[src/rtl/mdu_hilo.sv]
// mdu_hilo: iterative MULT/MULTU/DIV/DIVU unit with architectural HI/LO registers
module mdu_hilo #(
  parameter int WIDTH = 32,
  parameter int CNT_W = 6
) (
  input  logic             clk,
  input  logic             SYS_reset,
  input  logic             MDU_start,
  input  logic [1:0]       MDU_op,
  input  logic [WIDTH-1:0] MDU_rs_in,
  input  logic [WIDTH-1:0] MDU_rt_in,
  input  logic             MDU_mthi,
  input  logic             MDU_mtlo,
  output logic [WIDTH-1:0] MDU_hi,
  output logic [WIDTH-1:0] MDU_lo,
  output logic             MDU_busy,
  output logic             MDU_done
);
  typedef enum logic [2:0] {IDLE, MUL, DIV, FIX, DONE} state_t;
  state_t state, state_n;
  logic [CNT_W-1:0] cnt;
  logic [WIDTH-1:0] a;
  logic [2*WIDTH-1:0] prod;
  logic sign_q, sign_r, is_div;
  logic signed_op;
  logic [WIDTH-1:0] abs_rs, abs_rt;
  logic [WIDTH:0] mul_sum, rem_x, diff;
  logic [2*WIDTH-1:0] prod_fix;
  logic [WIDTH-1:0] quot_fix, rem_fix;
  always_comb begin
    signed_op = ~MDU_op[0];
    abs_rs    = (signed_op && MDU_rs_in[WIDTH-1]) ? -MDU_rs_in : MDU_rs_in;
    abs_rt    = (signed_op && MDU_rt_in[WIDTH-1]) ? -MDU_rt_in : MDU_rt_in;
    mul_sum   = {1'b0, prod[2*WIDTH-1:WIDTH]} + (prod[0] ? {1'b0, a} : '0);
    // {rem, quot} shifted left by one: the new remainder candidate is 33 bits
    rem_x     = prod[2*WIDTH-1:WIDTH-1];
    diff      = rem_x - {1'b0, a};
    prod_fix  = sign_q ? -prod : prod;
    quot_fix  = sign_q ? -prod[WIDTH-1:0] : prod[WIDTH-1:0];
    rem_fix   = sign_r ? -prod[2*WIDTH-1:WIDTH] : prod[2*WIDTH-1:WIDTH];
    MDU_busy  = (state == MUL) || (state == DIV) || (state == FIX);
    MDU_done  = (state == DONE);
  end
  always_comb begin
    state_n = state;
    case (state)
      IDLE:    state_n = MDU_start ? (MDU_op[1] ? DIV : MUL) : IDLE;
      MUL:     state_n = (cnt == CNT_W'(1)) ? FIX : MUL;
      DIV:     state_n = (cnt == CNT_W'(1)) ? FIX : DIV;
      FIX:     state_n = DONE;
      default: state_n = IDLE;
    endcase
  end
  always_ff @(posedge clk or posedge SYS_reset) begin
    if (SYS_reset) begin
      state  <= IDLE;
      MDU_hi <= '0;
      MDU_lo <= '0;
      cnt    <= '0;
      a      <= '0;
      prod   <= '0;
      sign_q <= 1'b0;
      sign_r <= 1'b0;
      is_div <= 1'b0;
    end else begin
      state <= state_n;
      case (state)
        IDLE: begin
          if (MDU_mthi) MDU_hi <= MDU_rs_in;
          if (MDU_mtlo) MDU_lo <= MDU_rs_in;
          if (MDU_start) begin
            a      <= abs_rt;
            prod   <= {{WIDTH{1'b0}}, abs_rs};
            cnt    <= CNT_W'(WIDTH);
            sign_q <= signed_op & (MDU_rs_in[WIDTH-1] ^ MDU_rt_in[WIDTH-1]);
            sign_r <= signed_op & MDU_rs_in[WIDTH-1];
            is_div <= MDU_op[1];
          end
        end
        MUL: begin
          prod <= {mul_sum, prod[WIDTH-1:1]};
          cnt  <= cnt - 1'b1;
        end
        DIV: begin
          prod <= diff[WIDTH] ? {rem_x[WIDTH-1:0], prod[WIDTH-2:0], 1'b0}
                              : {diff[WIDTH-1:0], prod[WIDTH-2:0], 1'b1};
          cnt  <= cnt - 1'b1;
        end
        FIX: begin
          MDU_hi <= is_div ? rem_fix : prod_fix[2*WIDTH-1:WIDTH];
          MDU_lo <= is_div ? quot_fix : prod_fix[WIDTH-1:0];
        end
        default: ;
      endcase
    end
  end
endmodule
[config.mk]
export PLATFORM = ihp-sg13g2
export DESIGN_NAME = mdu_hilo
export DESIGN_NICKNAME = d
export VERILOG_FILES = /design/src/rtl/mdu_hilo.sv
export SDC_FILE = /design/constraint.sdc
export NUM_CORES = 1
export LEC_CHECK = 0
export BUFFER_PORTS_ARGS = -buffer_cell sg13g2_buf_2
export CAP_MARGIN = 20
export CORE_MARGIN = 25
export CORE_UTILIZATION = 40
export DETAILED_ROUTE_END_ITERATION = 16
export GPL_TIMING_DRIVEN = 0
export HOLD_SLACK_MARGIN = 0.03
export PLACE_DENSITY = 0.59
export SYNTH_ARGS = -nofsm -noshare
export SYNTH_HDL_FRONTEND = slang
export SYNTH_SLANG_ARGS = --single-unit
[constraint.sdc]
create_clock -name clk -period 4.4 [get_ports clk]
set_input_delay 0.22 -clock clk [delete_from_list [all_inputs] [get_ports clk]]
set_output_delay 0.22 -clock clk [all_outputs]
set_load 0.005 [all_outputs]
* Word level (Yosys, flattened, before mapping)
Cells that the tools add are included.
** Cells by class
- Equality and inequality tests :: 8
- Add/sub/neg operators :: 8
- Multiplexer cells :: 22
- Bitwise operators :: 4
- Reduce and logical (&&, ||, !) cells :: 14
** Operators by type and width (count)
- $mux W32 :: 9
- $mux W64 :: 3
- $pmux W64 S3 :: 1
- $neg A32 Y32 :: 4
- $pmux W32 S2 :: 2
- $neg A64 Y64 :: 1
- $add A32 B32 Y33 :: 1
- $sub A33 B32 Y33 :: 1
- $pmux W3 S4 :: 1
- $pmux W6 S2 :: 1
- $reduce_and A2 Y1 :: 5
- $eq A3 B2 Y1 const B :: 2
- $eq A6 B1 Y1 const B :: 1
- $mux W2 :: 3
- $mux W6 :: 1
- $ne A2 B2 Y1 const B :: 3
- $sub A6 B1 Y6 const B :: 1
- $reduce_bool A2 Y1 :: 2
- $eq A3 B1 Y1 const B :: 1
- $eq A3 B3 Y1 const B :: 1
- $logic_not A3 Y1 :: 1
- $reduce_bool A3 Y1 :: 1
- $and A1 B1 Y1 :: 2
- $logic_and A1 B1 Y1 :: 2
- other kinds (5) :: 6
** Word-level totals
- Flip-flop bits (word level) :: 172
- Output and inout bits :: 66

* Longest topological paths before layout
Gate-level depths: netlist (run 1).
- Depth in word-level cells :: 5
- Gate-level depth with buffers :: 23
- Depth with buffers taken out :: 14

* Worst setup path after synthesis (run 1)
No wires, ideal clock.
- Kind :: register -> register
- Start point :: register prod[0]
- End point :: register MDU_hi[22]
- Buffers on the path :: 6
- Setup time :: 120 ps
- Cell stages (with the launch flop) :: 21
- Data arrival time :: 2616 ps
- Data required time :: 4280 ps
- Slack :: 1664 ps
- Path through :: dfrbpq_1 > buf_8 > nor4_2 > nand3_1 > buf_4 > or4_1 > buf_4 > or3_1 > buf_4 > or4_1 > buf_4 > or4_1 > nor4_2 > nor2b_1 > buf_4 > o21ai_1 > nand2_2 > nor4_2 > nor2b_1 > mux2_1 > nand3_1
** Between the ends
- Cells in the longest elaborated chain, start to end :: 4
** RTL lines
- start: declaration :: line 23 : logic [2*WIDTH-1:0] prod;
- start signal: assignment :: line 73 : prod <= {{WIDTH{1'b0}}, abs_rs};
- start signal: assignment :: line 81 : prod <= {mul_sum, prod[WIDTH-1:1]};
- start signal: assignment :: line 85 : prod <= diff[WIDTH] ? {rem_x[WIDTH-1:0], prod[WIDTH-2:0], 1'b0}
- $neg A64 Y64 :: line 38 : prod_fix = sign_q ? -prod : prod;
- $mux W64 :: line 38
- $mux W32 :: line 90 : MDU_hi <= is_div ? rem_fix : prod_fix[2*WIDTH-1:WIDTH];
- $pmux W32 S2 :: line 67 : case (state)
- end signal: assignment :: line 69 : if (MDU_mthi) MDU_hi <= MDU_rs_in;
- end signal: assignment :: line 90
- end: declaration :: line 14 : output logic [WIDTH-1:0] MDU_hi,
Every way passes these cells.
A chain may end at the register's enable or synchronous reset.

* Worst setup path in the final report (run 1)
- Start point :: register prod[32]
- End point :: register prod[47]
** Between the ends
- Cells in the longest elaborated chain, start to end :: 3
** RTL lines
- $sub A33 B32 Y33 :: line 37 : diff = rem_x - {1'b0, a};
- $mux W64 :: line 85
- $pmux W64 S3 * :: line 67
Mark *: on every way between the ends. The rest lies on a longest branch, timed or not.

==> results of run 1 <==
==> area by class of cell <==
type / instances / area, um2
timing repair buffer: 279 / 2240
fill: 4193 / 35900
buffer: 301 / 2320
sequential: 172 / 8430
inverter: 73 / 397
clock inverter: 12 / 65.3
multi-input combinational: 1595 / 16100
clock buffer: 49 / 1500
==> per-stage QoR <==
stage               cell area (um2)  setup slack [ns]  hold slack (ns)  TNS, ns
floorplan                     27200              1.05            0.273        0
global placement              28200            -0.471            0.279   -64.68
detailed placement            29400             0.859            0.286        0
CTS                           31000             0.836           0.0321        0
global route                  31000             0.513           0.0361        0
finish                        31000             0.772           0.0614        0
==> cells in the mapped netlist <==
| cell type | n |
|---|---|
| a21o_1 | 27 |
| a21oi_1 | 86 |
| a221oi_1 | 26 |
| a22oi_1 | 156 |
| and2_1 | 34 |
| and3_1 | 10 |
| and4_1 | 2 |
| buf_1 | 264 |
| buf_2 | 28 |
| buf_4 | 7 |
| buf_8 | 2 |
| dfrbpq_1 | 172 |
| inv_1 | 73 |
| mux2_1 | 18 |
| nand2_1 | 211 |
| nand2_2 | 2 |
| nand2b_1 | 63 |
| nand3_1 | 49 |
| nand3b_1 | 21 |
| nand4_1 | 41 |
| nor2_1 | 170 |
| nor2_2 | 1 |
| nor2b_1 | 43 |
| nor2b_2 | 1 |
| nor3_1 | 66 |
| nor4_1 | 31 |
| nor4_2 | 4 |
| o21ai_1 | 261 |
| or2_1 | 29 |
| or3_1 | 20 |
| or4_1 | 10 |
| xnor2_1 | 155 |
| xor2_1 | 58 |
==> sequential cells by signal (all words and copies together) (netlist names) <==
signal / count
cnt: 6
is_div: 1
a: 32
prod: 64
MDU_lo: 32
sign_r: 1
MDU_hi: 32
sign_q: 1
state: 3
==> power by group <==
group	internal, mW	switching [mW]	total (mW)
combinational	2.31	3.81	6.12
clock	1.09	0.573	1.66
sequential	3.17	0.214	3.39
total	6.57	4.60	11.2
==> worst max-delay path by stage <==
stage | from | end | slack, ns | depth (start not counted)
floorplan | SYS_reset | MDU_hi[0] | 1.05 | 1
global placement | SYS_reset | prod[58] | -0.47 | 2
detailed placement | prod[32] | prod[58] | 0.86 | 26
CTS | prod[32] | prod[47] | 0.84 | 25
global route | prod[32] | prod[58] | 0.51 | 26
finish | prod[32] | prod[47] | 0.77 | 25
==> kinds of logic after synthesis <==
kind of cell,count (synthesis)
buf+inv,374
compound gates,556
mux,18
simple gates,808
flops,172
xor+xnor,213
==> repair_timing <==
action / in CTS / in global routing
hold endpoints to repair: 3 / 0
setup endpoints to repair: 0 / 0
hold buffers: 3 / 0
setup buffers: 0 / 0
==> worst max-delay path, cell delays in order, from the launching register on <==
cell,delay [ns]
dfrbpq_1,0.17
buf_1,0.09
buf_2,0.12
buf_1,0.21
nor2b_1,0.07
a21o_1,0.11
buf_1,0.11
a21o_1,0.13
buf_1,0.10
a21o_1,0.13
nand4_1,0.07
buf_1,0.14
nand3b_1,0.10
buf_1,0.11
o21ai_1,0.24
a21o_1,0.18
buf_1,0.13
o21ai_1,0.09
nand3_1,0.07
buf_2,0.10
buf_1,0.20
buf_2,0.16
buf_1,0.29
nor2b_1,0.11
xnor2_1,0.13
o21ai_1,0.14
==> routing by layer <==
layer   vias up  share of wire (%)  global-route usage (%)
Metal1     8077                  -                       -
Metal2     7817                 45                    25.7
Metal3      735                 47                    19.1
Metal4        5                7.4                   0.998
Metal5        -              0.030                       0
==> flow_summary_export.csv, run 1 <==
group,metric,value,unit
die,die_y,311,um
synth,synth-warning-count,1,
layout,final_util,46.4,%
layout,final_common_cell,"buf_1",
clocking,cts_root_buf,"buf_8",
routing,via_count,16600,
die,taps,0,
critical_path,reg2reg_from,"prod[32]",
die,coreArea,66900,um2
layout,final_cells,2481,
clocking,insertion_delay,0.39,ns
synth,yosys.area.top_type,"dfrbpq_1",
critical_path,ff2ff_path_depth,25,
critical_path,cp_max_fo,8,
die,die_area,96600,um2
synth,netlist.area_leader.share,31.0,%
synth,synth-seq-cells,172,
routing,wl_metal4,6.31,mm
routing,vias_per_cell,6.70,
critical_path,ff2ff_setup_slack,0.77,ns
synth,avgSynthCellArea,12.7,um2
power,leakage,2380,nW
global_routing,grt_pass1_vias,16300,
power,fin_total_pwr,11.2,mW
sta,skew,0.0142,ns
worst_hold_path,holdPathStages,3,
layout,n_antenna_cell,0,
synth,synth_comb_area_leader,"simple AND/OR/NAND/NOR gates",
layout,layout_common_cells,"buf_1, o21ai_1, nand2_1, dfrbpq_1, nor2_1",
worst_hold_path,worstHoldStart,"MDU_rt_in[28]",
run_status,status,"complete, but fails checks",
layout,final_nets,2542,
sta,fmax,0.276,GHz
power,powerDensity,360,nW/um2
routing,wl_per_cell,34.4,um
synth,yosys.area_share.xor_xnor,11.4,%
routing,metal3_length,40.4,mm
critical_path,crit_type,"register to register",
routing,drt_iter0_drc,1363,
clocking,ctsResizeCount,0,
clocking,numCtsBuffers,49,
die,initial_utilization,40.7,%
synth,synth_cell_types,33,
clocking,htree_num_levels,5,
die,die_width,311,um
layout,drive_above_1_share,8.06,%
sta,drv_fanout,1,
die,io_pins,137,
routing,wl_metal2,38.6,mm
worst_hold_path,hold_path_end,"a[28]",
routing,drt_first_pass_iters,5,
synth,synth_area,27200,um2
sta,slew_headroom,80.0,%
global_routing,grt-ovfl-total,0,
clocking,clockBufferDepth,3,
global_routing,antenna_found_initial,0,
critical_path,worstSetupEndpointType,"register",
synth,synthMuxAreaShare,1.20,%
synth,syn_inst,2141,
critical_path,start_kind,"register",
place,io_buffers,106,
critical_path,required,4.63,ns
layout,area_growth_syn_to_layout,14.0,%
global_routing,grt_pass1_wl,124,mm
synth,synthesis.nets,2212,
power,ir_drop,10.2,mV
synth,synth_compound_area_share,20.4,%
sta,worstMarginPinSlew,0.502,ns
place,place_congestion,0.532,
run_status,violations,"max-fanout violations",
worst_hold_path,hold_class,"primary input to register",
place,dp_cells,2417,
place,dpl.hpwl,70.5,mm
routing,postRouteAntennaNets,0,
run,maxCapViolations,0,
clocking,clock_sink_count,172,
global_routing,grt_max_degree,17,
global_routing,grt_usage,11.3,%
routing,wl,85.3,mm
critical_path,r2r_end,"prod[47]",
clocking,cts_tree,"built",
sta,rsz0062_at_grt,"no",
sta,fin_crit,3.63,ns
synth,yosysSeqAreaShare,31.0,%
synth,synth_simple_gate_area_share,26.0,%
clocking,clkTransAtPathRegs,0.03,ns
die,rows,68,
sta,finalSetupViolCount,0,
sta,hold_viol_final,0,
routing,drc,0,
sta,slew_viol_final,0,
sta,period_share,82.4,%
critical_path,cp.arrival,3.86,ns
synth,synth_area_leaders,"dfrbpq_1, o21ai_1, xnor2_1",
No activity file was read; power rests on OpenSTA's default activity.
==> run 2: changes to the inputs <==
PLACE_DENSITY = 0.61   (was 0.59)
clock period = 3.3 ns   (was 4.4 ns; I/O delays follow)
==> run 2 against run 1 <==
Net effect:
- the run still ends with max-fanout violations unresolved
- critical path type unchanged
- final cell count up 2.0%
- routed wire length shrank 0.17%
- largest power group unchanged
- clock-buffer cell count stayed put
- sequential cell count unchanged
- setup slack lost 0.63 ns
- combinational power up 35%
- global-route usage decreased by 0.12 points
- sequential share of layout area decreased by 0.70 points
- largest cell class unchanged
- critical path depth fell by 3
- register-to-register slack lost 0.63 ns
==> flow_summary_export.csv, run 2 (synthesis gave the netlist of run 1 again) <==
group,metric,value,unit
routing,drt_iter0_drc,1378,
place,place_ws,-0.222,ns
sta,drv_fanout,1,
sta,hold_viol_final,0,
routing,wl_per_cell,33.7,um
sta,finalSetupViolCount,0,
routing,vias_per_cell,6.69,
routing,drt_first_pass_iters,5,
die,taps,0,
layout,n_antenna_cell,0,
clocking,clock_sink_count,172,
die,die_width,311,um
global_routing,grt-ovfl-total,0,
critical_path,critPathLaunch,"prod[0]",
place,io_buffers,106,
layout,top_register,"prod",
critical_path,endpoint,"MDU_hi[30]",
layout,drive_above_1_share,8.77,%
power,leakage,2330,nW
global_routing,grt_max_degree,17,
sta,worstMarginPinSlew,0.600,ns
worst_hold_path,holdPathStages,3,
clocking,clkTransAtPathRegs,0.03,ns
layout,layout_common_cells,"buf_1, o21ai_1, nand2_1, dfrbpq_1, nor2_1",
power,comb_power_share,55.1,%
critical_path,ff2ff_path_depth,22,
power,fin_total_pwr,15.0,mW
die,io_pins,137,
die,initial_utilization,40.7,%
layout,largest_reg_flops,64,
global_routing,grt_usage,11.2,%
clocking,cts_root_buf,"buf_8",
sta,slew_headroom,76.1,%
sta,setup_slack,0.141,ns
run_status,status,"complete, but fails checks",
power,p_int,8.88,mW
die,die_y,311,um
die,die_area,96600,um2
critical_path,required,3.53,ns
sta,fin_crit,3.16,ns
sta,skew,0.0144,ns
power,p_clk_share,14.8,%
clocking,clockBufferDepth,3,
die,coreArea,66900,um2
clocking,numCtsBuffers,49,
worst_hold_path,hold_class,"primary input to register",
sta,slew_viol_final,0,
routing,wl,85.2,mm
critical_path,start_kind,"register",
sta,rsz0062_at_grt,"yes",
sta,fmax,0.317,GHz
power,ir_drop,9.52,mV
run,maxCapViolations,0,
power,switching_share,40.9,%
routing,drc,0,
clocking,insertion_delay,0.38,ns
die,rows,68,
routing,postRouteAntennaNets,0,
power,p_switching,6.15,mW
critical_path,worstSetupEndpointType,"register",
sta,period_share,95.7,%
layout,final_common_cell,"buf_1",
global_routing,antenna_found_initial,0,
critical_path,cp.arrival,3.39,ns
routing,via_count,16900,
layout,final_nets,2592,
layout,area_growth_syn_to_layout,17.0,%
global_routing,grt_pass1_vias,16200,
power,powerDensity,472,nW/um2
place,dpl.hpwl,70.1,mm
clocking,htree_num_levels,5,
place,place_congestion,0.533,
critical_path,crit_type,"register to register",
critical_path,ff2ff_setup_slack,0.14,ns
clocking,cts_tree,"built",
run_status,violations,"max-fanout violations",
critical_path,reg2reg_from,"prod[0]",
critical_path,r2r_end,"MDU_hi[30]",
critical_path,cp_max_fo,7,
power,pwr-share-seq,30.1,%
global_routing,grt_pass1_wl,124,mm
## run 2: changes by cell type in the layout (fill, tap and decap cells not counted), sizes merged
cell | before | now
dlygate4sd3 | 3 | 40
buf | 626 | 639
## run 2: cell type report
class / count / area (um2)
Clock buffer: 49 / 1500
Sequential cell: 172 / 8430
Timing Repair Buffer: 330 / 3010
Multi-Input combinational cell: 1595 / 16100
Clock inverter: 12 / 65.3
Fill cell: 4176 / 35000
Inverter: 73 / 399
Buffer: 300 / 2330
## run 2: per-stage QoR
stage | instance area [um2] | setup TNS (ns) | hold WS, ns | utilization, % | cells
after floorplan | 27200 | 0 | 0.264 | - | 2141
after global placement | 28200 | -233.82 | 0.278 | 42.1 | 2247
after detailed placement | 29400 | -2.87 | 0.284 | 44.0 | 2419
after CTS | 31700 | 0 | 0.0313 | 47.4 | 2523
after global routing | 31800 | -0.0263 | 0.0350 | 47.6 | 2531
final | 31800 | 0 | 0.0644 | 47.6 | 2531
## run 2: routing by layer
metal   up-vias  GRT usage (%)  wire length (um)
Metal1     8205              -                 -
Metal2     7857           25.5             37700
Metal3      849           18.7             39500
Metal4       31           1.05              7620
Metal5        -         0.0949               327
## run 2: power by group through the flow
stage	combinational, mW	sequential (mW)	clock (mW)
2_1_floorplan	5.35	4.47	0
3_3_place_gp	7.35	4.58	0
3_5_place_dp	7.95	4.55	0
4_1_cts	8.04	4.52	2.22
5_1_grt	9.02	4.59	2.33
6_report	8.29	4.52	2.22
## run 2: how the worst min path moves through the flow
stage | slack, ns | from | to
after detailed placement | 0.28 | MDU_lo[1] | MDU_lo[1]
after floorplan | 0.26 | MDU_rt_in[31] | a[31]
after CTS | 0.03 | MDU_rs_in[25] | MDU_lo[25]
after global routing | 0.03 | MDU_rt_in[17] | a[17]
final | 0.06 | MDU_rt_in[4] | a[4]
after global placement | 0.28 | MDU_lo[1] | MDU_lo[1]
## run 2: critical path, stage by stage (launching register included)
cell and delay [ns]:
dfrbpq_1 0.18, buf_8 0.09, nor4_2 0.19, nand3_1 0.14, buf_4 0.11, or4_1 0.20, buf_4 0.09, or3_1 0.15
buf_4 0.09, or4_1 0.18, buf_4 0.09, or4_1 0.26, nor4_2 0.19, nor2b_1 0.07, buf_4 0.10, o21ai_1 0.16
nand2_2 0.09, nor4_2 0.14, buf_2 0.14, buf_1 0.10, nand2_1 0.05, nand3_1 0.05, nand4_1 0.13
## run 2: what timing repair did
item / CTS / global route
pin swaps: 2 / 7
hold endpoints to repair: 45 / 0
endpoints found under the setup margin: 28 / 36
hold buffers: 40 / 0
setup buffers: 3 / 9
resized for setup: 7 / 19
